`src/rtl/acc_requant_stream.sv`:
```
// acc_requant_stream
//   Readout stage for the systolic FP4xINT8 array. Takes the serial stream of
//   signed accumulator results and requantizes each one to signed INT8:
//   arithmetic right shift, optional round-half-up, optional ReLU, saturation.
//   One frame is one matrix tile of N_VALUES results, armed by a start pulse.
//   Saturation events are counted per frame (sticky at 255).
//
// Ports
//   clk, reset          clock, synchronous active-high reset
//   start               one-cycle pulse: latch cfg_*, clear counters, arm frame
//   cfg_shift           right-shift amount (0..ACC_W-1)
//   cfg_round           add 2^(shift-1) before shifting
//   cfg_relu            clamp negative results to zero
//   in_valid/in_ready   input stream handshake, in_data = accumulator value
//   out_valid/out_ready output stream handshake, out_data = INT8 result
//   out_last            marks the final byte of the frame
//   busy                frame in progress
//   done                one-cycle pulse after the final output handshake
//   sat_count           saturation events of the current/last frame
module acc_requant_stream #(
    parameter int ACC_W    = 24,
    parameter int N_VALUES = 32,
    parameter int SHIFT_W  = 5
) (
    input  logic               clk,
    input  logic               reset,
    input  logic               start,
    input  logic [SHIFT_W-1:0] cfg_shift,
    input  logic               cfg_round,
    input  logic               cfg_relu,
    input  logic               in_valid,
    output logic               in_ready,
    input  logic [ACC_W-1:0]   in_data,
    output logic               out_valid,
    input  logic               out_ready,
    output logic [7:0]         out_data,
    output logic               out_last,
    output logic               busy,
    output logic               done,
    output logic [7:0]         sat_count
);

    localparam int CNT_W = $clog2(N_VALUES + 1);

    localparam logic signed [ACC_W:0] MAX_I8 = 127;
    localparam logic signed [ACC_W:0] MIN_I8 = -128;

    typedef enum logic {
        IDLE,
        RUN
    } state_t;

    state_t             state;
    logic [SHIFT_W-1:0] shift_q;
    logic               round_q;
    logic               relu_q;
    logic [CNT_W-1:0]   in_count;
    logic [CNT_W-1:0]   out_count;

    logic                    vld_p1;
    logic signed [ACC_W:0]   data_p1;

    logic adv_p1;
    logic adv_p2;
    logic in_fire;
    logic out_fire;
    logic [8:0] req_p1;

    // Sign-extend by one bit so the rounding bias can never overflow, then
    // add the half-LSB bias (if enabled) and shift arithmetically.
    function automatic logic signed [ACC_W:0] shift_round(
        input logic [ACC_W-1:0]   v,
        input logic [SHIFT_W-1:0] sh,
        input logic               rnd
    );
        logic signed [ACC_W:0] ext;
        logic signed [ACC_W:0] bias;
        ext  = {v[ACC_W-1], v};
        bias = '0;
        if (rnd && sh != '0) begin
            bias[sh - SHIFT_W'(1)] = 1'b1;
        end
        shift_round = (ext + bias) >>> sh;
    endfunction

    // Returns {clamped, byte}. ReLU is applied first so that zeroing a
    // negative value never registers as a saturation event.
    function automatic logic [8:0] relu_sat(
        input logic signed [ACC_W:0] v,
        input logic                  relu
    );
        logic signed [ACC_W:0] r;
        r = (relu && v < 0) ? '0 : v;
        if (r > MAX_I8) begin
            relu_sat = {1'b1, 8'h7F};
        end else if (r < MIN_I8) begin
            relu_sat = {1'b1, 8'h80};
        end else begin
            relu_sat = {1'b0, r[7:0]};
        end
    endfunction

    // A stage may load when it is empty or its contents are leaving.
    assign adv_p2   = !out_valid || out_ready;
    assign adv_p1   = !vld_p1 || adv_p2;
    assign in_ready = (state == RUN) && (in_count < CNT_W'(N_VALUES)) && adv_p1;
    assign in_fire  = in_valid && in_ready;
    assign out_fire = out_valid && out_ready;
    assign out_last = out_valid && (out_count == CNT_W'(N_VALUES - 1));
    assign busy     = (state == RUN);
    assign req_p1   = relu_sat(data_p1, relu_q);

    // ---- stage p1: shift / round ----
    always_ff @(posedge clk) begin
        if (adv_p1 && in_fire) begin
            data_p1 <= shift_round(in_data, shift_q, round_q);
        end
    end

    // ---- control, stage p2 output register, counters ----
    always_ff @(posedge clk) begin
        if (reset) begin
            state     <= IDLE;
            shift_q   <= '0;
            round_q   <= 1'b0;
            relu_q    <= 1'b0;
            in_count  <= '0;
            out_count <= '0;
            sat_count <= '0;
            done      <= 1'b0;
            vld_p1    <= 1'b0;
            out_valid <= 1'b0;
            out_data  <= '0;
        end else begin
            done <= 1'b0;
            case (state)
                IDLE: begin
                    if (start) begin
                        shift_q   <= cfg_shift;
                        round_q   <= cfg_round;
                        relu_q    <= cfg_relu;
                        in_count  <= '0;
                        out_count <= '0;
                        sat_count <= '0;
                        state     <= RUN;
                    end
                end
                RUN: begin
                    if (in_fire) begin
                        in_count <= in_count + CNT_W'(1);
                    end
                    if (out_fire) begin
                        out_count <= out_count + CNT_W'(1);
                        if (out_last) begin
                            state <= IDLE;
                            done  <= 1'b1;
                        end
                    end
                end
                default: state <= IDLE;
            endcase

            if (adv_p1) begin
                vld_p1 <= in_fire;
            end

            if (adv_p2) begin
                out_valid <= vld_p1;
                if (vld_p1) begin
                    out_data <= req_p1[7:0];
                    if (req_p1[8] && sat_count != 8'hFF) begin
                        sat_count <= sat_count + 8'd1;
                    end
                end
            end
        end
    end

endmodule

```
`config.mk`:
```
export PLATFORM = ihp-sg13g2
export DESIGN_NAME = acc_requant_stream
export DESIGN_NICKNAME = d
export VERILOG_FILES = /design/src/rtl/acc_requant_stream.sv
export SDC_FILE = /design/constraint.sdc
export NUM_CORES = 1
export LEC_CHECK = 0
export ABC_AREA = 0
export BUFFER_PORTS_ARGS = -buffer_cell sg13g2_buf_4
export CAP_MARGIN = 30
export CORE_MARGIN = 25
export CORE_UTILIZATION = 23
export CTS_BUF_LIST = sg13g2_buf_16
export CTS_CLUSTER_DIAMETER = 30
export DETAILED_ROUTE_END_ITERATION = 10
export PLACE_DENSITY = 0.42
export SLEW_MARGIN = 10
export SYNTH_ARGS = -nofsm -noshare
export SYNTH_HDL_FRONTEND = slang
export SYNTH_SLANG_ARGS = --single-unit
```
`constraint.sdc`:
```
create_clock -name clk -period 6.7 [get_ports clk]
set_clock_uncertainty 0.1 [all_clocks]
set_input_delay 0.67 -clock clk [delete_from_list [all_inputs] [get_ports clk]]
set_output_delay 0.67 -clock clk [all_outputs]
set_load 0.005 [all_outputs]
```
==> results of run 1 <==
-- layout make-up --
type / count / area, sq um / share of cell area
Clock buffer: 17 / 771 / 0.0528
Clock inverter: 1 / 5.44 / 0.000373
Inverter: 33 / 180 / 0.0123
Multi-Input combinational cell: 844 / 8660 / 0.593
Sequential cell: 63 / 3090 / 0.211
Tie cell: 63 / 457 / 0.0313
Timing Repair Buffer: 142 / 1440 / 0.0985
-- sequential cells by signal (all words and copies together) (netlist names) --
signal and count:
data_p1 24, out_data 8, sat_count 8, in_count 6, out_count 6, shift_q 5
busy 1, done 1, out_valid 1, relu_q 1, round_q 1, vld_p1 1
-- power groups by stage --
stage                     clock network [uW]  logic (uW)  registers (uW)
after floorplan                            0         176             570
after global placement                     0         239             581
after CTS                                515         237             578
after detailed placement                   0         237             582
final                                    507         237             577
after global routing                     534         264             582
-- through the flow --
stage,util,hold slack (ns),setup slack (ns),cells
floorplan,-,0.173,4.03,1110
global placement,0.247,0.196,3.24,1145
detailed placement,0.247,0.190,3.19,1145
CTS,0.261,0.196,3.18,1163
global route,0.261,0.208,2.78,1163
finish,0.261,0.192,3.15,1163
-- metal layers --
layer	vias up	track usage
Metal5	-	0
Metal4	0	0
Metal3	134	0.0997
Metal2	3711	0.133
Metal1	3973	-
-- cell usage after synthesis (18+ instances only) --
| master | n |
|---|---|
| nand2_1 | 114 |
| nor2_1 | 112 |
| o21ai_1 | 100 |
| a21oi_1 | 84 |
| dfrbpq_1 | 63 |
| buf_1 | 62 |
| nand3_1 | 53 |
| nor3_1 | 44 |
| nand4_1 | 38 |
| a221oi_1 | 35 |
| inv_1 | 33 |
| mux2_1 | 31 |
| and2_1 | 30 |
| a22oi_1 | 23 |
| nand2b_1 | 23 |
| nor4_1 | 20 |
| a21o_1 | 19 |
| buf_2 | 18 |
-- logic make-up after synthesis --
| kind of cell | Yosys count |
|---|---|
| buf+inv | 140 |
| simple gates | 514 |
| compound gates | 268 |
| other cells | 1 |
| mux | 40 |
| flops | 63 |
| xor+xnor | 22 |
-- tightest hold or removal path, cell delays in order, from the launching register on --
cell and delay, ns:
dfrbpq_1 0.18, nand2_1 0.04, o21ai_1 0.04
-- worst paths after layout --
path	from	depth (start not counted)	endpoint
worst max-delay path	shift_q[2]	14	data_p1[3]
worst min-delay path	data_p1[20]	2	data_p1[20]
worst max register to register	shift_q[2]	14	data_p1[3]
worst min register to register	data_p1[20]	2	data_p1[20]
==> results.yml, run 1 <==
global_route:
  antenna_found_initial: 0
  grt_max_degree: 17
  grt_pass1_vias: 8089
  overflow: 0
  grt_first_pass_wirelength_mm: 56.5
  grt.total_usage: 0.0573
routing:
  routed_wl_mm: 36.9
  wl_metal3_mm: 17.9
  avgViaCountPerCell: 6.72
  route.metal4.wl_microns: 764
  metal2_length_mm: 18.2
  top_layer_used: "Metal4"
  post-route-drc-count: 0
  dr.pass1.iters: 4
  vias: 7818
  wl_per_cell_microns: 31.7
  initialDrtViolationCount: 446
  antenna_left: 0
die:
  fp.dieW_microns: 289
  die_h_microns: 289
  start_util: 0.235
  coreArea_sq_um: 55900
  num_rows: 62
  num_io_pins: 57
  well_tap_count: 0
  fp.dieArea_sq_um: 83600
critical_path:
  crit_path_end_kind: "register"
  path_delay_family: "compound AO/OA/AOI/OAI gates"
  worstPathArrival_ns: 3.51
  cpPeakStageDelay_ns: 0.39
  worst_setup_path_start_kind: "register"
  crit_required_ns: 6.66
  ff2ff_setup_slack_ns: 3.15
  path_max_fanout: 8
  cp.buffers_inverters: 3
  cpMaxStageDelayCell: "a221oi_1"
  cp_common_cell: "buf_1"
  crit_chain: "buf_1 > buf_1 > nand2b_1 > nor4_2 > o21ai_1 > a22oi_1 > a21o_1 > buf_1 > nand2_1 > a221oi_1 > mux4_1 > a22oi_1 > mux2_1 > a221oi_1"
  critPathKind: "reg2reg"
power_and_ir_drop:
  ir_drop_uv: 3370
  seqPwrFrac: 0.437
  power.leakage_uw: 2.62
  p_per_area_nw_per_um2: 90.5
  p_sw_uw: 306
  pwr-share-clk: 0.384
  power_uw: 1320
  internal_power_uw: 1010
  switching_share: 0.232
  pwr-share-comb: 0.179
cells_and_area:
  final_common_cell: "nand2_1"
  drive_gt1_frac: 0.0877
  syn2layout_area_growth_pct: 11.0
  final_area_sq_um: 14600
  fillers: 3992
  mostFrequentLayoutCells: "114 x nand2_1, 112 x nor2_1, 100 x o21ai_1"
  nets: 1200
  antennaDiodeCount: 0
logic_synthesis:
  synth_seq_cells: 63
  avgSynthCellArea_sq_um: 12.5
  netlist.top_cell.by_area: "dfrbpq_1"
  syn_area_sq_um: 13100
  yosys.area_share.simple: 0.355
  synth_ff_type: "dfrbpq_1"
  synth_top_area_frac: 0.235
  synth_compound_area_frac: 0.211
  post_synth_num_cell_types: 39
  synthXorXnorAreaFrac: 0.0243
  synthCells: 1048
  seq_area_frac_synth: 0.235
  yosys-top-cells-area: "dfrbpq_1 23%, o21ai_1 6.9%, nand2_1 6.3%"
  ys_warn_count: 1
  synthMuxAreaShare: 0.0689
  synth_comb_area_leader: "simple AND/OR/NAND/NOR gates"
run:
  cap_violations: 0
sta:
  drv_fanout: 1
  setup_viol: 0
  hold_violations: 0
  period_needed_ns: 3.55
  slew_headroom: 0.826
  max_freq_ghz: 0.281
  setup_tns_ns: 0
  post-route-period-util: 0.530
  tightest_slew_ns: 0.435
  rsz0062_at_grt: "false"
  slew_violations: 0
clock_network:
  tritoncts: "done"
  ctsResizeCount: 0
  cts_made_buffers: 17
  clock_sinks: 63
  path_clk_slew_ns: 0.02
  cts_root_buffer: "buf_16"
  clk_latency_ns: 0.22
  postCtsHoldBufs: 0
  cts_buffer_depth: 2
  cts_setup_buffers: 0
  htreeDepth: 4
placement:
  port_buffers: 56
  dp.final_hpwl_mm: 30.2
  globalplace.congestion: 0.474
  placed_cell_area_sq_um: 13800
min_path:
  hold_class: "reg2reg"
outcome:
  violations: "fanout limit"
  outcome: "finished, violations left"
Note: power is estimated with default switching activity, not from simulation.
==> inputs of run 2 (changes only) <==
Clock period 6.7 ns to 3.36 ns, I/O delays scaled along.
==> results.yml, run 2 (synthesis gave the netlist of run 1 again) <==
sta:
  slew_headroom: 0.823
  hold_violations: 0
  rsz0062_at_grt: "false"
  holdWs_ns: 0.160
  max_freq_ghz: 0.319
  setup_viol: 0
  setup_tns_ns: 0
  period_needed_ns: 3.13
  drv_fanout: 1
  slew_violations: 0
  post-route-period-util: 0.932
  tightest_slew_ns: 0.444
die:
  fp.dieW_microns: 289
  num_rows: 62
  start_util: 0.235
  fp.dieArea_sq_um: 83600
  coreArea_sq_um: 55900
  well_tap_count: 0
  die_h_microns: 289
  num_io_pins: 57
placement:
  placed_cell_area_sq_um: 14000
  port_buffers: 56
  dp.final_hpwl_mm: 31.4
  placed_cells: 1167
  globalplace.congestion: 0.482
clock_network:
  cts_made_buffers: 17
  clock_sinks: 63
  postCtsHoldBufs: 0
  cts_buffer_depth: 2
  cts_setup_buffers: 0
  htreeDepth: 4
  ctsResizeCount: 0
  cts_root_buffer: "buf_16"
  clk_latency_ns: 0.22
  path_clk_slew_ns: 0.02
  tritoncts: "done"
critical_path:
  crit_required_ns: 3.33
  cp.buffers_inverters: 3
  crit_path_end_kind: "register"
  rr_worst_depth: 14
  r2r-start: "shift_q[2]"
  cp_common_cell: "buf_1"
  path_delay_family: "compound AO/OA/AOI/OAI gates"
  critPathKind: "reg2reg"
  cpMaxStageDelayCell: "o21ai_1"
  path_max_fanout: 8
  worst_setup_path_start_kind: "register"
  worstPathArrival_ns: 3.10
  ff2ff_setup_slack_ns: 0.23
  cpPeakStageDelay_ns: 0.29
  rr_endpoint: "data_p1[6]"
  crit_chain: "buf_1 > nor2_2 > and3_1 > a21oi_2 > o21ai_1 > a21o_1 > buf_1 > nand2b_1 > a221oi_1 > and4_1 > buf_1 > mux2_1 > a22oi_1 > o21ai_1"
power_and_ir_drop:
  pwr-share-clk: 0.380
  power_uw: 2630
  pwr-share-comb: 0.183
  internal_power_uw: 2020
  ir_drop_uv: 5660
  switching_share: 0.231
  seqPwrFrac: 0.436
  power.leakage_uw: 2.62
  p_sw_uw: 609
  p_per_area_nw_per_um2: 178
global_route:
  grt.total_usage: 0.0580
  grt_first_pass_wirelength_mm: 56.6
  grt_max_degree: 17
  grt_pass1_vias: 8112
  overflow: 0
  antenna_found_initial: 0
cells_and_area:
  finalNonFillerCells: 1185
  nets: 1222
  final_area_sq_um: 14800
  largest_register: "data_p1"
  drive_gt1_frac: 0.0886
  syn2layout_area_growth_pct: 12.3
  reg.largest.list: "data_p1 (24), out_data (8), sat_count (8)"
  final_common_cell: "nand2_1"
  antennaDiodeCount: 0
  mostFrequentLayoutCells: "114 x nand2_1, 112 x nor2_1, 105 x buf_1"
  largest_reg_flops: 24
routing:
  avgViaCountPerCell: 6.66
  route.metal4.wl_microns: 975
  initialDrtViolationCount: 440
  wl_metal3_mm: 18.3
  routed_wl_mm: 37.3
  metal2_length_mm: 18.1
  vias: 7898
  antenna_left: 0
  post-route-drc-count: 0
  dr.pass1.iters: 5
  wl_per_cell_microns: 31.5
run:
  cap_violations: 0
outcome:
  violations: "fanout limit"
  outcome: "finished, violations left"
min_path:
  min-delay-start: "reset"
  worst_hold_path.endpoint: "out_count[0]"
  whs_path_depth: 2
  hold_class: "in2reg"
run 2: cell types whose count changed in the layout (fill, tap and decap cells not counted):
cell and delta:
buf_2 +3, buf_1 +19
run 2: cell type report:
type	instances	area (sq um)
clock buffer	17	771
clock inverter	1	5.44
fill	3970	41200
inverter	33	180
multi-input combinational	844	8660
sequential	63	3090
tie	63	457
timing repair buffer	164	1600
run 2: worst max-delay path by stage:
stage	cells past startpoint	to	slack, ns	start
CTS	14	data_p1[6]	0.28	shift_q[2]
finish	14	data_p1[6]	0.23	shift_q[2]
floorplan	16	data_p1[10]	1.02	in_data[3]
global route	14	data_p1[6]	0.06	shift_q[2]
global placement	14	data_p1[6]	0.28	shift_q[2]
detailed placement	14	data_p1[6]	0.30	shift_q[2]
run 2: routing by layer:
layer / up-vias / share of wire / track usage
Metal5: - / 0 / 0
Metal1: 4014 / - / -
Metal3: 166 / 0.49 / 0.104
Metal2: 3718 / 0.48 / 0.131
Metal4: 0 / 0.026 / 0
run 2: power by group through the flow:
stage	Clock, uW	Sequential, uW	Combinational [uW]
2_1_floorplan	0	1140	350
3_3_place_gp	0	1160	485
3_5_place_dp	0	1160	479
4_1_cts	1020	1150	481
5_1_grt	1050	1160	535
6_report	1000	1150	482
run 2: per-stage QoR:
step                worst slack [ns]   util
finish                         0.229  0.264
global route                  0.0576  0.264
CTS                            0.279  0.264
detailed placement             0.300  0.250
global placement               0.277  0.250
floorplan                       1.02      -
==> inputs of run 3 (changes only) <==
Settings changed: CORE_ASPECT_RATIO set to 1.5.
==> results.yml, run 3 (synthesis gave the netlist of run 1 again) <==
critical_path:
  crit_required_ns: 3.33
  rr_endpoint: "data_p1[13]"
  worst_setup_path_start_kind: "register"
  crit_path_end_kind: "register"
  path_max_fanout: 8
  worstSetupEndpoint: "data_p1[13]"
  ff2ff_setup_slack_ns: 0.21
  crit_path_start: "round_q"
  worstPathArrival_ns: 3.12
  r2r-start: "round_q"
  rr_worst_depth: 13
  critPathKind: "reg2reg"
cells_and_area:
  final_area_sq_um: 14800
  fillers: 4052
  largest_reg_flops: 24
  reg.largest.list: "data_p1 (24), out_data (8), sat_count (8)"
  drive_gt1_frac: 0.0910
  finalCoreUtilization: 0.262
  nets: 1224
  mostFrequentLayoutCells: "114 x nand2_1, 112 x nor2_1, 104 x buf_1"
  largest_register: "data_p1"
  syn2layout_area_growth_pct: 12.6
  antennaDiodeCount: 0
  final_common_cell: "nand2_1"
clock_network:
  cts_buffer_depth: 2
  cts_root_buffer: "buf_16"
  ctsResizeCount: 0
  cts_made_buffers: 17
  htreeDepth: 4
  tritoncts: "done"
  clk_latency_ns: 0.22
  path_clk_slew_ns: 0.02
  clock_sinks: 63
outcome:
  violations: "fanout limit"
  outcome: "finished, violations left"
placement:
  port_buffers: 56
  placed_cell_area_sq_um: 14000
  globalplace.congestion: 0.527
  dp.final_hpwl_mm: 33.9
routing:
  route.metal4.wl_mm: 2.97
  routed_wl_mm: 40.4
  vias: 8311
  antenna_left: 0
  dr.pass1.iters: 5
  avgViaCountPerCell: 7.00
  post-route-drc-count: 0
  wl_metal3_mm: 15.7
  initialDrtViolationCount: 619
  top_layer_used: "Metal5"
  metal2_length_mm: 21.6
  wl_per_cell_microns: 34.0
power_and_ir_drop:
  ir_drop_uv: 4300
  power.leakage_uw: 2.65
  p_per_area_nw_per_um2: 179
die:
  fp.dieW_microns: 245
  well_tap_count: 0
  fp.dieArea_sq_um: 84100
  start_util: 0.232
  coreArea_sq_um: 56600
  num_rows: 77
  num_io_pins: 57
  die_h_microns: 343
sta:
  slew_violations: 0
  max_freq_ghz: 0.317
  setup_viol: 0
  tightest_slew_ns: 0.461
  holdWs_ns: 0.158
  drv_fanout: 1
  period_needed_ns: 3.15
  slew_headroom: 0.816
  post-route-period-util: 0.938
  setup_tns_ns: 0
  hold_violations: 0
  rsz0062_at_grt: "false"
global_route:
  overflow: 0
  grt_max_degree: 17
  grt_pass1_vias: 7984
  grt.total_usage: 0.0628
  antenna_found_initial: 0
  grt_first_pass_wirelength_mm: 59.4
run:
  cap_violations: 0
min_path:
  hold_class: "in2reg"
-- run 3: layout make-up --
type                    instances  area [sq um]  share of cell area
clock buffers                  17           771              0.0521
clock inverters                 1          5.44            0.000368
inverters                      33           180              0.0121
multi-input cells             844          8660               0.585
flip-flops and latches         63          3090               0.209
tie cells                      63           457              0.0309
repair buffers                166          1640               0.111
-- run 3: worst min path at each step --
stage | from | endpoint | slack (ns) | depth (start not counted)
floorplan | data_p1[19] | data_p1[19] | 0.17 | 2
global placement | data_p1[16] | data_p1[16] | 0.18 | 2
detailed placement | data_p1[19] | data_p1[19] | 0.19 | 2
CTS | reset | out_count[0] | 0.11 | 2
global route | reset | out_count[0] | 0.1 | 2
finish | reset | out_count[0] | 0.16 | 2
-- run 3: per-layer routing --
| layer | vias up | track usage |
|---|---|---|
| Metal3 | 310 | 0.0865 |
| Metal2 | 3962 | 0.170 |
| Metal5 | - | 0 |
| Metal4 | 13 | 0.00466 |
| Metal1 | 4026 | - |
-- run 3: worst max-delay path: stages (launching register included) --
cell and delay (ns):
dfrbpq_1 0.30, nor2b_2 0.28, buf_1 0.22, nand2_1 0.19, mux2_1 0.18, a22oi_1 0.21, a21o_1 0.31, nand3_1 0.13
a221oi_1 0.27, buf_1 0.20, mux4_1 0.28, nand2b_1 0.10, o21ai_1 0.09, a221oi_1 0.15
-- run 3: stage by stage --
step                cells  power (uW)  setup slack [ns]
floorplan            1110        1490              1.02
global placement     1166        1650             0.215
detailed placement   1166        1640             0.248
CTS                  1184        2680             0.236
global route         1187        2770           0.00512
finish               1187        2650             0.210
-- run 3: power by group --
| part | internal [uW] | switching (uW) | total, uW |
|---|---|---|---|
| Sequential | 1110 | 41.6 | 1150 |
| Combinational | 188 | 301 | 489 |
| Clock | 728 | 285 | 1020 |
-- run 3: what timing repair did --
action | 4_1_cts | 5_1_grt
setup buffers | 0 | 3
hold buffers | 0 | 0
endpoints found under the setup margin | 0 | 4
